### src/rtl/mfp_ahb_keypad_scanner.sv
// 4x4 matrix keypad scanner: drives one active-low column at a time, samples
// the synchronized rows at the end of each column window, builds a full-scan
// key map, rejects ghosting (more than one key) and debounces the result over
// DEBOUNCE_SCANS identical scans before reporting press/release events.
module mfp_ahb_keypad_scanner #(
  parameter int unsigned SCAN_DIV       = 50000,
  parameter int unsigned DEBOUNCE_SCANS = 4
) (
  input  logic       clk,
  input  logic       resetn,
  output logic [3:0] COL_OUT,
  input  logic [3:0] ROW_IN,
  output logic [3:0] KEY_CODE,
  output logic       KEY_VALID,
  output logic       KEY_PRESS,
  output logic       KEY_RELEASE
);

  localparam logic [15:0] DIV_LAST   = 16'(SCAN_DIV - 1);
  localparam logic [3:0]  DEB_TARGET = 4'(DEBOUNCE_SCANS);

  typedef enum logic [1:0] {
    ST_IDLE = 2'd0,  // stable result is "no key"
    ST_HELD = 2'd1,  // stable result is a key
    ST_PEND = 2'd2   // candidate differs from the stable result
  } state_t;

  // Candidate / stable values are {valid, code}; 5'b0 means "no key".
  localparam logic [4:0] KEY_NONE = 5'b0_0000;

  logic [3:0]  r_row_meta;
  logic [3:0]  r_row_sync;
  logic [15:0] r_div;
  logic [1:0]  r_col;
  logic [3:0]  r_col_out;
  logic [15:0] r_map;
  state_t      r_state;
  logic [4:0]  r_stable;
  logic [4:0]  r_pending;
  logic [3:0]  r_count;
  logic [3:0]  r_key_code;
  logic        r_key_valid;
  logic        r_key_press;
  logic        r_key_release;

  logic        w_div_last;
  logic        w_scan_end;
  logic [1:0]  w_next_col;
  logic [15:0] w_map_full;
  logic [4:0]  w_ones;
  logic [3:0]  w_idx;
  logic [4:0]  w_cand;
  state_t      w_state_nxt;
  logic [4:0]  w_stable_nxt;
  logic [4:0]  w_pending_nxt;
  logic [3:0]  w_count_nxt;
  logic [3:0]  w_count_inc;
  logic        w_accept;
  logic        w_press;
  logic        w_release;
  logic [3:0]  w_code_nxt;
  logic        w_valid_nxt;

  // Map index col*4+row to the hex legend printed on the keypad.
  function automatic logic [3:0] key_map(input logic [3:0] idx);
    logic [3:0] code;
    case (idx)
      4'd0:  code = 4'h1;  4'd1:  code = 4'h4;  4'd2:  code = 4'h7;  4'd3:  code = 4'h0;
      4'd4:  code = 4'h2;  4'd5:  code = 4'h5;  4'd6:  code = 4'h8;  4'd7:  code = 4'hF;
      4'd8:  code = 4'h3;  4'd9:  code = 4'h6;  4'd10: code = 4'h9;  4'd11: code = 4'hE;
      4'd12: code = 4'hA;  4'd13: code = 4'hB;  4'd14: code = 4'hC;  default: code = 4'hD;
    endcase
    return code;
  endfunction

  assign w_div_last = (r_div == DIV_LAST);
  assign w_scan_end = w_div_last && (r_col == 2'd3);
  assign w_next_col = r_col + 2'd1;
  assign w_map_full = r_map | ({12'd0, ~r_row_sync} << {r_col, 2'b00});

  // Two-flop synchronizer for the asynchronous row inputs (idle = pulled up).
  always_ff @(posedge clk) begin
    // NOTE: sequential state uses non-blocking assignments so every flop
    // samples pre-edge values regardless of statement order.
    if (!resetn) begin
      r_row_meta <= 4'hF;
      r_row_sync <= 4'hF;
    end else begin
      r_row_meta <= ROW_IN;
      r_row_sync <= r_row_meta;
    end
  end

  // Column divider, column drive and per-scan key map accumulation.
  always_ff @(posedge clk) begin
    if (!resetn) begin
      r_div     <= 16'd0;
      r_col     <= 2'd0;
      r_col_out <= 4'b1110;
      // NOTE: the scan map is reset too, so a reset mid-scan cannot leak
      // stale key bits into the first scan after reset.
      r_map     <= 16'd0;
    end else if (w_div_last) begin
      r_div     <= 16'd0;
      r_col     <= w_next_col;
      r_col_out <= ~(4'b0001 << w_next_col);
      r_map     <= w_scan_end ? 16'd0 : w_map_full;
    end else begin
      r_div     <= r_div + 16'd1;
    end
  end

  // Candidate key: exactly one bit set in the complete map, otherwise none.
  always_comb begin
    // NOTE: every combinational output gets a default first so no path
    // leaves a variable unassigned (which would infer a latch).
    w_ones = 5'd0;
    w_idx  = 4'd0;
    for (int i = 0; i < 16; i++) begin
      if (w_map_full[i]) begin
        w_ones = 5'(w_ones + 5'd1);
        w_idx  = 4'(i);
      end
    end
    w_cand = (w_ones == 5'd1) ? {1'b1, key_map(w_idx)} : KEY_NONE;
  end

  // Debounce next-state logic, evaluated only on the scan-end cycle.
  always_comb begin
    w_state_nxt   = r_state;
    w_stable_nxt  = r_stable;
    w_pending_nxt = r_pending;
    w_count_nxt   = r_count;
    w_accept      = 1'b0;
    w_count_inc   = (r_count == 4'hF) ? r_count : 4'(r_count + 4'd1);
    if (w_scan_end) begin
      case (r_state)
        ST_IDLE, ST_HELD: begin
          if (w_cand == r_stable) begin
            w_count_nxt = 4'd0;
          end else begin
            w_state_nxt   = ST_PEND;
            w_pending_nxt = w_cand;
            w_count_nxt   = 4'd1;
          end
        end
        ST_PEND: begin
          if (w_cand == r_pending) begin
            w_count_nxt = w_count_inc;
          end else if (w_cand == r_stable) begin
            w_state_nxt = r_stable[4] ? ST_HELD : ST_IDLE;
            w_count_nxt = 4'd0;
          end else begin
            w_pending_nxt = w_cand;
            w_count_nxt   = 4'd1;
          end
        end
        default: begin
          w_state_nxt = ST_IDLE;
          w_count_nxt = 4'd0;
        end
      endcase
      if ((w_state_nxt == ST_PEND) && (w_count_nxt >= DEB_TARGET)) begin
        w_accept     = 1'b1;
        w_stable_nxt = w_pending_nxt;
        w_state_nxt  = w_pending_nxt[4] ? ST_HELD : ST_IDLE;
        w_count_nxt  = 4'd0;
      end
    end
    w_press     = w_accept &  w_pending_nxt[4];
    w_release   = w_accept & ~w_pending_nxt[4];
    w_code_nxt  = w_press  ? w_pending_nxt[3:0] : r_key_code;
    w_valid_nxt = w_accept ? w_pending_nxt[4]   : r_key_valid;
  end

  // Debounce state register.
  always_ff @(posedge clk) begin
    if (!resetn) begin
      r_state   <= ST_IDLE;
      r_stable  <= KEY_NONE;
      r_pending <= KEY_NONE;
      r_count   <= 4'd0;
    end else begin
      r_state   <= w_state_nxt;
      r_stable  <= w_stable_nxt;
      r_pending <= w_pending_nxt;
      r_count   <= w_count_nxt;
    end
  end

  // Registered key outputs; pulses land the cycle after scan end.
  always_ff @(posedge clk) begin
    if (!resetn) begin
      r_key_code    <= 4'd0;
      r_key_valid   <= 1'b0;
      r_key_press   <= 1'b0;
      r_key_release <= 1'b0;
    end else begin
      r_key_code    <= w_code_nxt;
      r_key_valid   <= w_valid_nxt;
      r_key_press   <= w_press;
      r_key_release <= w_release;
    end
  end

  assign COL_OUT     = r_col_out;
  assign KEY_CODE    = r_key_code;
  assign KEY_VALID   = r_key_valid;
  assign KEY_PRESS   = r_key_press;
  assign KEY_RELEASE = r_key_release;

endmodule

### config.mk
export PLATFORM = ihp-sg13g2
export DESIGN_NAME = mfp_ahb_keypad_scanner
export DESIGN_NICKNAME = d
export VERILOG_FILES = /design/src/rtl/mfp_ahb_keypad_scanner.sv
export SDC_FILE = /design/constraint.sdc
export NUM_CORES = 1
export LEC_CHECK = 0
export ABC_CLOCK_PERIOD_IN_PS = 6900
export BUFFER_PORTS_ARGS = -buffer_cell sg13g2_buf_2
export CAP_MARGIN = 20
export CORE_MARGIN = 25
export CORE_UTILIZATION = 61
export DETAILED_ROUTE_END_ITERATION = 8
export PLACE_DENSITY = 0.81
export REMOVE_ABC_BUFFERS = 1
export SYNTH_ARGS = -nofsm -noshare
export SYNTH_HDL_FRONTEND = slang
export SYNTH_SLANG_ARGS = --single-unit
### constraint.sdc
create_clock -name clk -period 6.9 [get_ports clk]
set_input_delay 0.69 -clock clk [delete_from_list [all_inputs] [get_ports clk]]
set_output_delay 0.69 -clock clk [all_outputs]
set_load 0.005 [all_outputs]
---- Word-level counts from Yosys, hierarchy flattened ----
Memories as Yosys holds them, arrays and structs flattened.
Index checks and enable logic that the tools add are counted.
storage, ports and cells
  bits of input ports ..................... 6
  output and inout bits ................... 11
  memories kept ........................... 1
  word-level logic and storage cells ...... 112
  flip-flop bits (word level) ............. 69
  ROM bits ................................ 64
memory list
  memory            words  width  rd ports  clocked after memory_dff  write ports  line  text
  (name not given)  16     4      1         0                         0            67    case (idx)
operators by class
  mux-type cells .......................... 54
  shift operators ......................... 2
  $lt $le $gt $ge ......................... 1
  reductions and logical operators ........ 6
  bitwise operators ....................... 7
  eq/ne operators ......................... 9
  add/subtract/negate cells ............... 18
operator list
  kind                                                                    number
  5-bit 2-to-1 mux                                                        20
  5-bit by 1-bit adder with 5-bit output (second input constant)          15
  4-bit 2-to-1 mux                                                        18
  16-bit by 1-bit adder with 16-bit output (second input constant)        1
  16-bit == test (second input constant)                                  1
  16-bit 2-to-1 mux                                                       1
  16-bit OR                                                               1
  4-bit by 4-bit left shift with 16-bit output                            1
  5-bit == test                                                           2
  2-bit 2-to-1 mux                                                        5
  5-bit case mux with 2 select lines                                      1
  4-bit inverter                                                          2
  4-bit case mux with 2 select lines                                      1
  1-bit 2-to-1 mux                                                        7
  2-bit == test (second input constant)                                   3
  5-bit by 1-bit == test with 1-bit output (second input constant)        1
  4-bit by 1-bit adder with 4-bit output (second input constant)          1
  4-bit == test (second input constant)                                   1
  4-bit by 3-bit >= comparator with 1-bit output (second input constant)  1
  2-bit case mux with 2 select lines                                      1
  2-bit OR reduction                                                      2
  1-bit by 2-bit left shift with 4-bit output (first input constant)      1
  2-bit by 1-bit adder with 2-bit output (second input constant)          1
  1-bit AND                                                               2
  other kinds (5)                                                         7

---- Depth between registers and ports, before layout ----
Gate-level depths: netlist of run 1.
  depth in word-level cells ............... 46
  depth in mapped cells ................... 21

---- Least setup slack after synthesis of run 1 ----
No wires, ideal clock.
  path kind ............................... register -> register
  start point ............................. reg r_col[0]
  end point ............................... reg r_key_code[3], in the netlist KEY_CODE[3]
  data arrival time ....................... 2.403 ns
  stages on the path, launching flop included .. 19
  buffers on the path ..................... 4
  slack ................................... 4.375 ns
  cells stage by stage .................... dfrbpq_1 > buf_2 > a21oi_1 > nor3_1 > nor4_1 > xor2_1 > xor2_1 > mux2_1 > and2_1 > and3_1 > buf_2 > and2_1 > buf_4 > xnor2_1 > nand3b_1 > buf_2 > nor3_2 > and2_2 > mux2_1
between the ends
  longest elaborated chain between the ends .. 45
  elaborated cells on any way between the ends .. 75
  those cells by class .................... add/sub: 15; order compare: 1; eq/ne: 5; shift: 1; mux: 48; bitwise: 2; reduce/logical: 2; memory: 1
RTL lines
  what                                                                                             line  text
  from (decl)                                                                                      34    logic [1:0] r_col;
  from (signal assigned)                                                                           105   r_col <= w_next_col;
  4-bit by 4-bit left shift with 16-bit output                                                     79    assign w_map_full = r_map | ({12'd0, ~r_row_sync} << {r_col, 2'b00});
  16-bit OR                                                                                        79
  1-bit 2-to-1 mux                                                                                 120   if (w_map_full[i]) begin
  5-bit by 1-bit adder with 5-bit output                                                           121   w_ones = 5'(w_ones + 5'd1);
  5-bit 2-to-1 mux                                                                                 120
  5-bit by 1-bit adder with 5-bit output                                                           121
  5-bit 2-to-1 mux                                                                                 120
  5-bit by 1-bit adder with 5-bit output                                                           121
  [... 29 more ...]                                                                                n/a
  4-bit 2-to-1 mux / 2-bit 2-to-1 mux (equally long branches)                                      148   if (w_cand == r_pending) begin
  4-bit case mux with 2 select lines / 2-bit case mux with 2 select lines (equally long branches)  137   case (r_state)
  4-bit 2-to-1 mux / 2-bit 2-to-1 mux (equally long branches)                                      136   if (w_scan_end) begin
  4-bit by 3-bit >= comparator with 1-bit output / 2-bit == test (equally long branches)           163   if ((w_state_nxt == ST_PEND) && (w_count_nxt >= DEB_TARGET)) begin
  1-bit logical AND                                                                                163
  1-bit 2-to-1 mux                                                                                 163
  1-bit 2-to-1 mux                                                                                 136
  1-bit AND                                                                                        170   w_press = w_accept & w_pending_nxt[4];
  to (signal assigned)                                                                             199   r_key_code <= w_code_nxt;
  to (decl)                                                                                        41    logic [3:0] r_key_code;
Parallel ways exist; a longest one is shown, timed or not. The select of a mux whose other input is x is not followed.
A chain may end at the register's enable or synchronous reset.

---- Worst setup path in the final report of run 1 ----
  start point ............................. reg r_col[1]
  end point ............................... reg r_key_code[3], in the netlist KEY_CODE[3]
Same word-level chain as after synthesis.

==> flow_summary.json, run 1 <==
{
  "slew_viol_final": 0,
  "clock-root-buffer": "buf_4",
  "power.density_nw_per_um2": 105.1,
  "endpoint_kind": "flip-flop",
  "netlist_area_um2": 7994,
  "place_congestion": 0.4769,
  "numCtsBuffers": 17,
  "std_cell_rows": 29,
  "fmax_mhz": 286.7,
  "fin_area_um2": 8923,
  "io_buffers": 16,
  "hp-class": "flip-flop to flip-flop",
  "slowest_delay_ns": 0.39,
  "violations": "fanout limit",
  "grt_max_degree": 17,
  "fin_crit_ns": 3.488,
  "drc": 0,
  "clock_sinks": 67,
  "path_cells": "buf_1 -> buf_1 -> nand2b_1 -> o21ai_1 -> a221oi_1 -> xnor2_1 -> a21o_1 -> nand4_1 -> nand2_1 -> nand3_1 -> nor3_2 -> xnor2_1 -> o21ai_1 -> mux2_2 -> and2_2 -> mux2_1",
  "core-area_um2": 12470,
  "die_w_um": 164.5,
  "place_area_um2": 8461,
  "tapCellCount": 0,
  "p_comb_share_pct": 12.0,
  "postCtsSetupBuffers": 0,
  "worstPathRequired_ns": 7.12,
  "fin_nets": 645,
  "synth_top_area_share_pct": 41.06,
  "vias": 4060,
  "clk_latency_ns": 0.33,
  "switching_share_pct": 20.08,
  "grt_pass1_wl_um": 24800,
  "globalRouteTotalUtil_pct": 7.963,
  "diodes": 0,
  "fp.dieH_um": 164.5,
  "final.setup_skew_ns": 0.004745,
  "final_common_cell": "nor2_1",
  "antenna_found_initial": 0,
  "dr_wl_metal3_um": 6418,
  "drive_gt1_share_pct": 6.769,
  "cts_buffer_depth": 2,
  "wl_metal2_um": 7644,
  "yosys_warnings": 1,
  "arrival_ns": 3.71,
  "worst_pin_slew_ns": 0.5345,
  "initial_utilization_pct": 64.11,
  "die_area_um2": 27050,
  "syn_to_final_growth_pct": 11.62,
  "p_sw_uw": 188.3,
  "syn_avg_cell_area_um2": 14.56,
  "p_total_uw": 937.8,
  "routed_wl_um": 14890,
  "pwr-share-clk_pct": 31.6,
  "detail_route.iter0.violations": 253,
  "cp-start-kind": "flip-flop",
  "crit_type": "flip-flop to flip-flop",
  "finalSetupViolations": 0,
  "cp_max_fo": 8,
  "synth.distinct_cells": 36,
  "ant_nets": 0,
  "slew_headroom_pct": 78.68,
  "yosysSeqAreaShare_pct": 41.06,
  "ys_ff_latch": 67,
  "clk_pin_slew_ns": 0.03,
  "drv_cap": 0,
  "drt-wirelength-per-cell_um": 22.90,
  "rsz0062_at_grt": "false",
  "postCtsResizedCells": 0,
  "status": "complete, but fails checks",
  "htreeDepth": 4,
  "final_cell_mix": "74 x nor2_1, 67 x dfrbpq_1, 67 x tiehi, 47 x nand2_1, 45 x a21oi_1",
  "grt_overflow": 0,
  "fin_crit_sh_pct": 50.56,
  "irDropWorstVdd_mv": 2.088,
  "synth.largest_area_cell": "dfrbpq_1",
  "internal_power_uw": 749.3,
  "syn_inst": 549,
  "dr.pass1.iters": 4,
  "postCtsHoldBufs": 0,
  "drv_fanout": 1,
  "grt_pass1_vias": 3992,
  "netlist_top_cells_area": "dfrbpq_1 41%, nor2_1 6.7%, a21oi_1 5.1%",
  "cts_tree": "done",
  "p_seq_share_pct": 56.4,
  "wl_metal4_um": 795,
  "p_leak_nw": 260.2,
  "dp.final_hpwl_um": 11760,
  "via_per_inst": 6.246,
  "io_pins": 17,
  "hold_viol": 0,
  "crit_slowest_cell": "o21ai_1",
  "tns_ns": 0
}
power by group through the flow:
stage	Sequential [mW]	Combinational [mW]	Clock [mW]
floorplan	0.533	0.0847	0
global placement	0.534	0.106	0
detailed placement	0.534	0.109	0
CTS	0.528	0.110	0.301
global route	0.529	0.124	0.319
finish	0.529	0.113	0.296
synthesized netlist by cell type (all sizes together):
cell / count
a21o: 14
a21oi: 45
a221oi: 16
a22oi: 3
and2: 27
and3: 7
and4: 1
buf: 31
dfrbpq: 67
inv: 24
mux2: 17
nand2: 50
nand2b: 14
nand3: 13
nand3b: 5
nand4: 6
nor2: 74
nor2b: 10
nor3: 19
nor4: 10
o21ai: 41
or2: 16
or3: 2
or4: 3
tiehi: 1
xnor2: 20
xor2: 13
cells by family after synthesis:
family / count (synthesis) / synth area share [%]
flip-flops: 67 / 41.06
XOR/XNOR: 33 / 5.992
multiplexers: 17 / 3.881
AND/OR/NAND/NOR: 257 / 28.26
AO/OA/AOI/OAI: 119 / 15.30
buffers and inverters: 55 / 5.424
other: 1 / 0.09079
layer usage:
layer	up-vias	share of wire [%]	track usage (%)
Metal5	-	0.19	0
Metal4	5	5.3	0.08490
Metal3	173	43	12.46
Metal2	1826	51	20.16
Metal1	2056	-	-
path summary, 6_finish.rpt:
check                start       endpoint  slack, ns  cells past startpoint
max               r_col[1]    KEY_CODE[3]       3.41                     16
min          r_row_meta[2]  r_row_sync[2]       0.27                      1
max reg2reg       r_col[1]    KEY_CODE[3]       3.41                     16
min reg2reg  r_row_meta[2]  r_row_sync[2]       0.27                      1
worst max-delay path, delay by kind of cell (launching register included):
family	cells	cell delay, ns
buffers and inverters	2	0.35
AO/OA/AOI/OAI	4	0.96
AND/OR/NAND/NOR	6	0.96
XOR/XNOR	2	0.46
flip-flops	1	0.24
multiplexers	2	0.41
metrics by stage:
stage / cells / utilization, % / worst slack [ns] / hold WS (ns)
detailed placement: 620 / 67.85 / 3.557 / 0.2598
floorplan: 584 / - / 3.993 / 0.2517
finish: 650 / 71.56 / 3.412 / 0.2653
global route: 650 / 71.56 / 3.135 / 0.2846
global placement: 620 / 67.85 / 3.659 / 0.2549
CTS: 650 / 71.56 / 3.508 / 0.2691
sequential cells by signal (all words and copies together), names as in the netlist:
register and cells:
r_map 16, r_div 16, r_stable 5, r_col 2, r_row_sync 4, KEY_RELEASE 1
r_pending 5, COL_OUT 4, KEY_PRESS 1, KEY_CODE 4, r_count 2, r_row_meta 4
KEY_VALID 1, r_state 2
cell type report:
cell class	count	area, um2
multi-input cells	426	4271
repair buffers	36	290.3
clock buffers	17	391.9
clock inverters	13	70.76
inverters	24	130.6
tie cells	67	486.3
fillers	631	3547
flip-flops and latches	67	3282
No activity file was read; power rests on OpenSTA's default activity.
==> run 2, diff against run 1 <==
--- a/config.mk
+++ b/config.mk
@@ -5,13 +5,13 @@
 export SDC_FILE = /design/constraint.sdc
 export NUM_CORES = 1
 export LEC_CHECK = 0
-export ABC_CLOCK_PERIOD_IN_PS = 6900
+export ABC_CLOCK_PERIOD_IN_PS = 3200
 export BUFFER_PORTS_ARGS = -buffer_cell sg13g2_buf_2
 export CAP_MARGIN = 20
 export CORE_MARGIN = 25
-export CORE_UTILIZATION = 61
+export CORE_UTILIZATION = 56
 export DETAILED_ROUTE_END_ITERATION = 8
-export PLACE_DENSITY = 0.81
+export PLACE_DENSITY = 0.78
 export REMOVE_ABC_BUFFERS = 1
 export SYNTH_ARGS = -nofsm -noshare
 export SYNTH_HDL_FRONTEND = slang
==> constraint.sdc (replaced) <==
create_clock -name clk -period 3.2 [get_ports clk]
set_input_delay 0.32 -clock clk [delete_from_list [all_inputs] [get_ports clk]]
set_output_delay 0.32 -clock clk [all_outputs]
set_load 0.005 [all_outputs]
==> flow_summary.json, run 2 (synthesis gave the netlist of run 1 again) <==
{
  "status": "complete, but fails checks",
  "violations": "fanout limit",
  "power.density_nw_per_um2": 226.1,
  "cp_max_fo": 7,
  "fin_crit_ns": 2.960,
  "cp-start-kind": "flip-flop",
  "fin_area_um2": 9021,
  "final.setup_skew_ns": 0.01494,
  "hold_depth": 2,
  "fp.dieH_um": 169.5,
  "fin_nets": 658,
  "io_pins": 17,
  "reg.largest.list": "r_div x16, r_map x16",
  "htreeDepth": 4,
  "worst_hold_slack_ns": 0.1401,
  "clock_sinks": 67,
  "core-area_um2": 13950,
  "dr_wl_metal3_um": 6054,
  "slowest_delay_ns": 0.22,
  "vias": 4077,
  "die_w_um": 169.5,
  "r2r_start": "r_col[0]",
  "routed_wl_um": 14620,
  "hold_end": "r_row_meta[1]",
  "crit_top_cell": "buf_1",
  "hold_viol": 0,
  "die_area_um2": 28720,
  "grt_pass1_wl_um": 23980,
  "r2r_end": "KEY_CODE[3]",
  "drv_fanout": 1,
  "path_cells": "buf_1 -> nand2b_1 -> o21ai_1 -> a221oi_1 -> buf_1 -> xor2_1 -> nor3_1 -> nor4_2 -> a21oi_1 -> and2_1 -> xnor2_1 -> nand3b_1 -> buf_1 -> nor3_2 -> and2_2 -> mux2_1",
  "final_cells": 663,
  "clock-root-buffer": "buf_4",
  "reg2reg_slack_ns": 0.24,
  "syn_to_final_growth_pct": 12.85,
  "fin_util_pct": 64.67,
  "tns_ns": 0,
  "place_congestion": 0.5563,
  "slew_viol_final": 0,
  "cts_buffer_depth": 2,
  "wl_metal2_um": 7385,
  "worstPathRequired_ns": 3.41,
  "r2r_cells": 16,
  "final_cell_mix": "74 x nor2_1, 67 x dfrbpq_1, 67 x tiehi, 47 x nand2_1, 45 x a21oi_1",
  "std_cell_rows": 31,
  "irDropWorstVdd_mv": 2.955,
  "ant_nets": 0,
  "diodes": 0,
  "endpoint_kind": "flip-flop",
  "crit_buf_inv": 3,
  "dr.pass1.iters": 4,
  "wl_metal4_um": 1184,
  "grt_overflow": 0,
  "crit_slowest_cell": "a221oi_1",
  "numCtsBuffers": 17,
  "antenna_found_initial": 0,
  "clk_pin_slew_ns": 0.04,
  "timing.final.ws_setup_ns": 0.2403,
  "clk_latency_ns": 0.34,
  "detail_route.iter0.violations": 361,
  "drt-wirelength-per-cell_um": 22.06,
  "io_buffers": 16,
  "initial_utilization_pct": 57.31,
  "globalRouteTotalUtil_pct": 7.135,
  "hp-start": "ROW_IN[1]",
  "p_total_mw": 2.040,
  "grt_pass1_vias": 3874,
  "via_per_inst": 6.149,
  "drv_cap": 0,
  "fin_crit_sh_pct": 92.49,
  "crit_type": "flip-flop to flip-flop",
  "cp_num_cells": 16,
  "tapCellCount": 0,
  "place_area_um2": 8497,
  "hp-class": "input port to flip-flop",
  "drive_gt1_share_pct": 6.938,
  "cts_tree": "done",
  "dp.final_hpwl_um": 11390,
  "grt_max_degree": 17,
  "postCtsHoldBufs": 0,
  "p_leak_nw": 353.1,
  "slew_headroom_pct": 87.30,
  "fmax_mhz": 337.9,
  "path_delay_family": "simple AND/OR/NAND/NOR gates",
  "worst_pin_slew_ns": 0.3183,
  "arrival_ns": 3.17,
  "drc": 0,
  "dp_slack_ns": 0.2052,
  "finalSetupViolations": 0,
  "place_inst": 625,
  "final_common_cell": "nor2_1"
}
==> run 2: worst max-delay path by stage <==
stage,endpoint,slack [ns],from
after global routing,KEY_CODE[3],-0.03,r_col[1]
final,KEY_CODE[3],0.24,r_col[0]
after floorplan,KEY_CODE[3],0.29,r_col[0]
after CTS,r_count[0],0.19,r_col[0]
after detailed placement,r_count[0],0.21,r_col[0]
after global placement,r_count[0],0.38,r_col[1]
==> run 2: layout make-up <==
type / count / area [um2]
Multi-Input combinational cell: 426 / 4271
Timing Repair Buffer: 49 / 388.3
Clock inverter: 13 / 70.76
Sequential cell: 67 / 3282
Clock buffer: 17 / 391.9
Fill cell: 711 / 4928
Inverter: 24 / 130.6
Tie cell: 67 / 486.3
==> run 2: metal layers <==
layer	share of wire (%)	global-route usage [%]	vias up
Metal4	8.1	0.5038	0
Metal3	41	10.52	210
Metal2	50	18.50	1785
Metal1	-	-	2082
Metal5	0	0	-
==> run 2: repair_timing <==
action / 4_1_cts / 5_1_grt
setup buffers: 0 / 8
setup endpoints to repair: 0 / 15
resized for setup: 0 / 0
==> run 2: where the power goes <==
group / internal, mW / switching, mW
logic: 0.107 / 0.152
registers: 1.13 / 0.00796
clock network: 0.389 / 0.252
==> run 2: worst register-to-register path, stage delays in order, from the launching register on <==
cell and delay, ns:
dfrbpq_1 0.20, buf_1 0.17, nand2b_1 0.19, o21ai_1 0.16, a221oi_1 0.22, buf_1 0.21
xor2_1 0.21, nor3_1 0.10, nor4_2 0.20, a21oi_1 0.15, and2_1 0.15, xnor2_1 0.09
nand3b_1 0.17, buf_1 0.13, nor3_2 0.17, and2_2 0.16, mux2_1 0.15
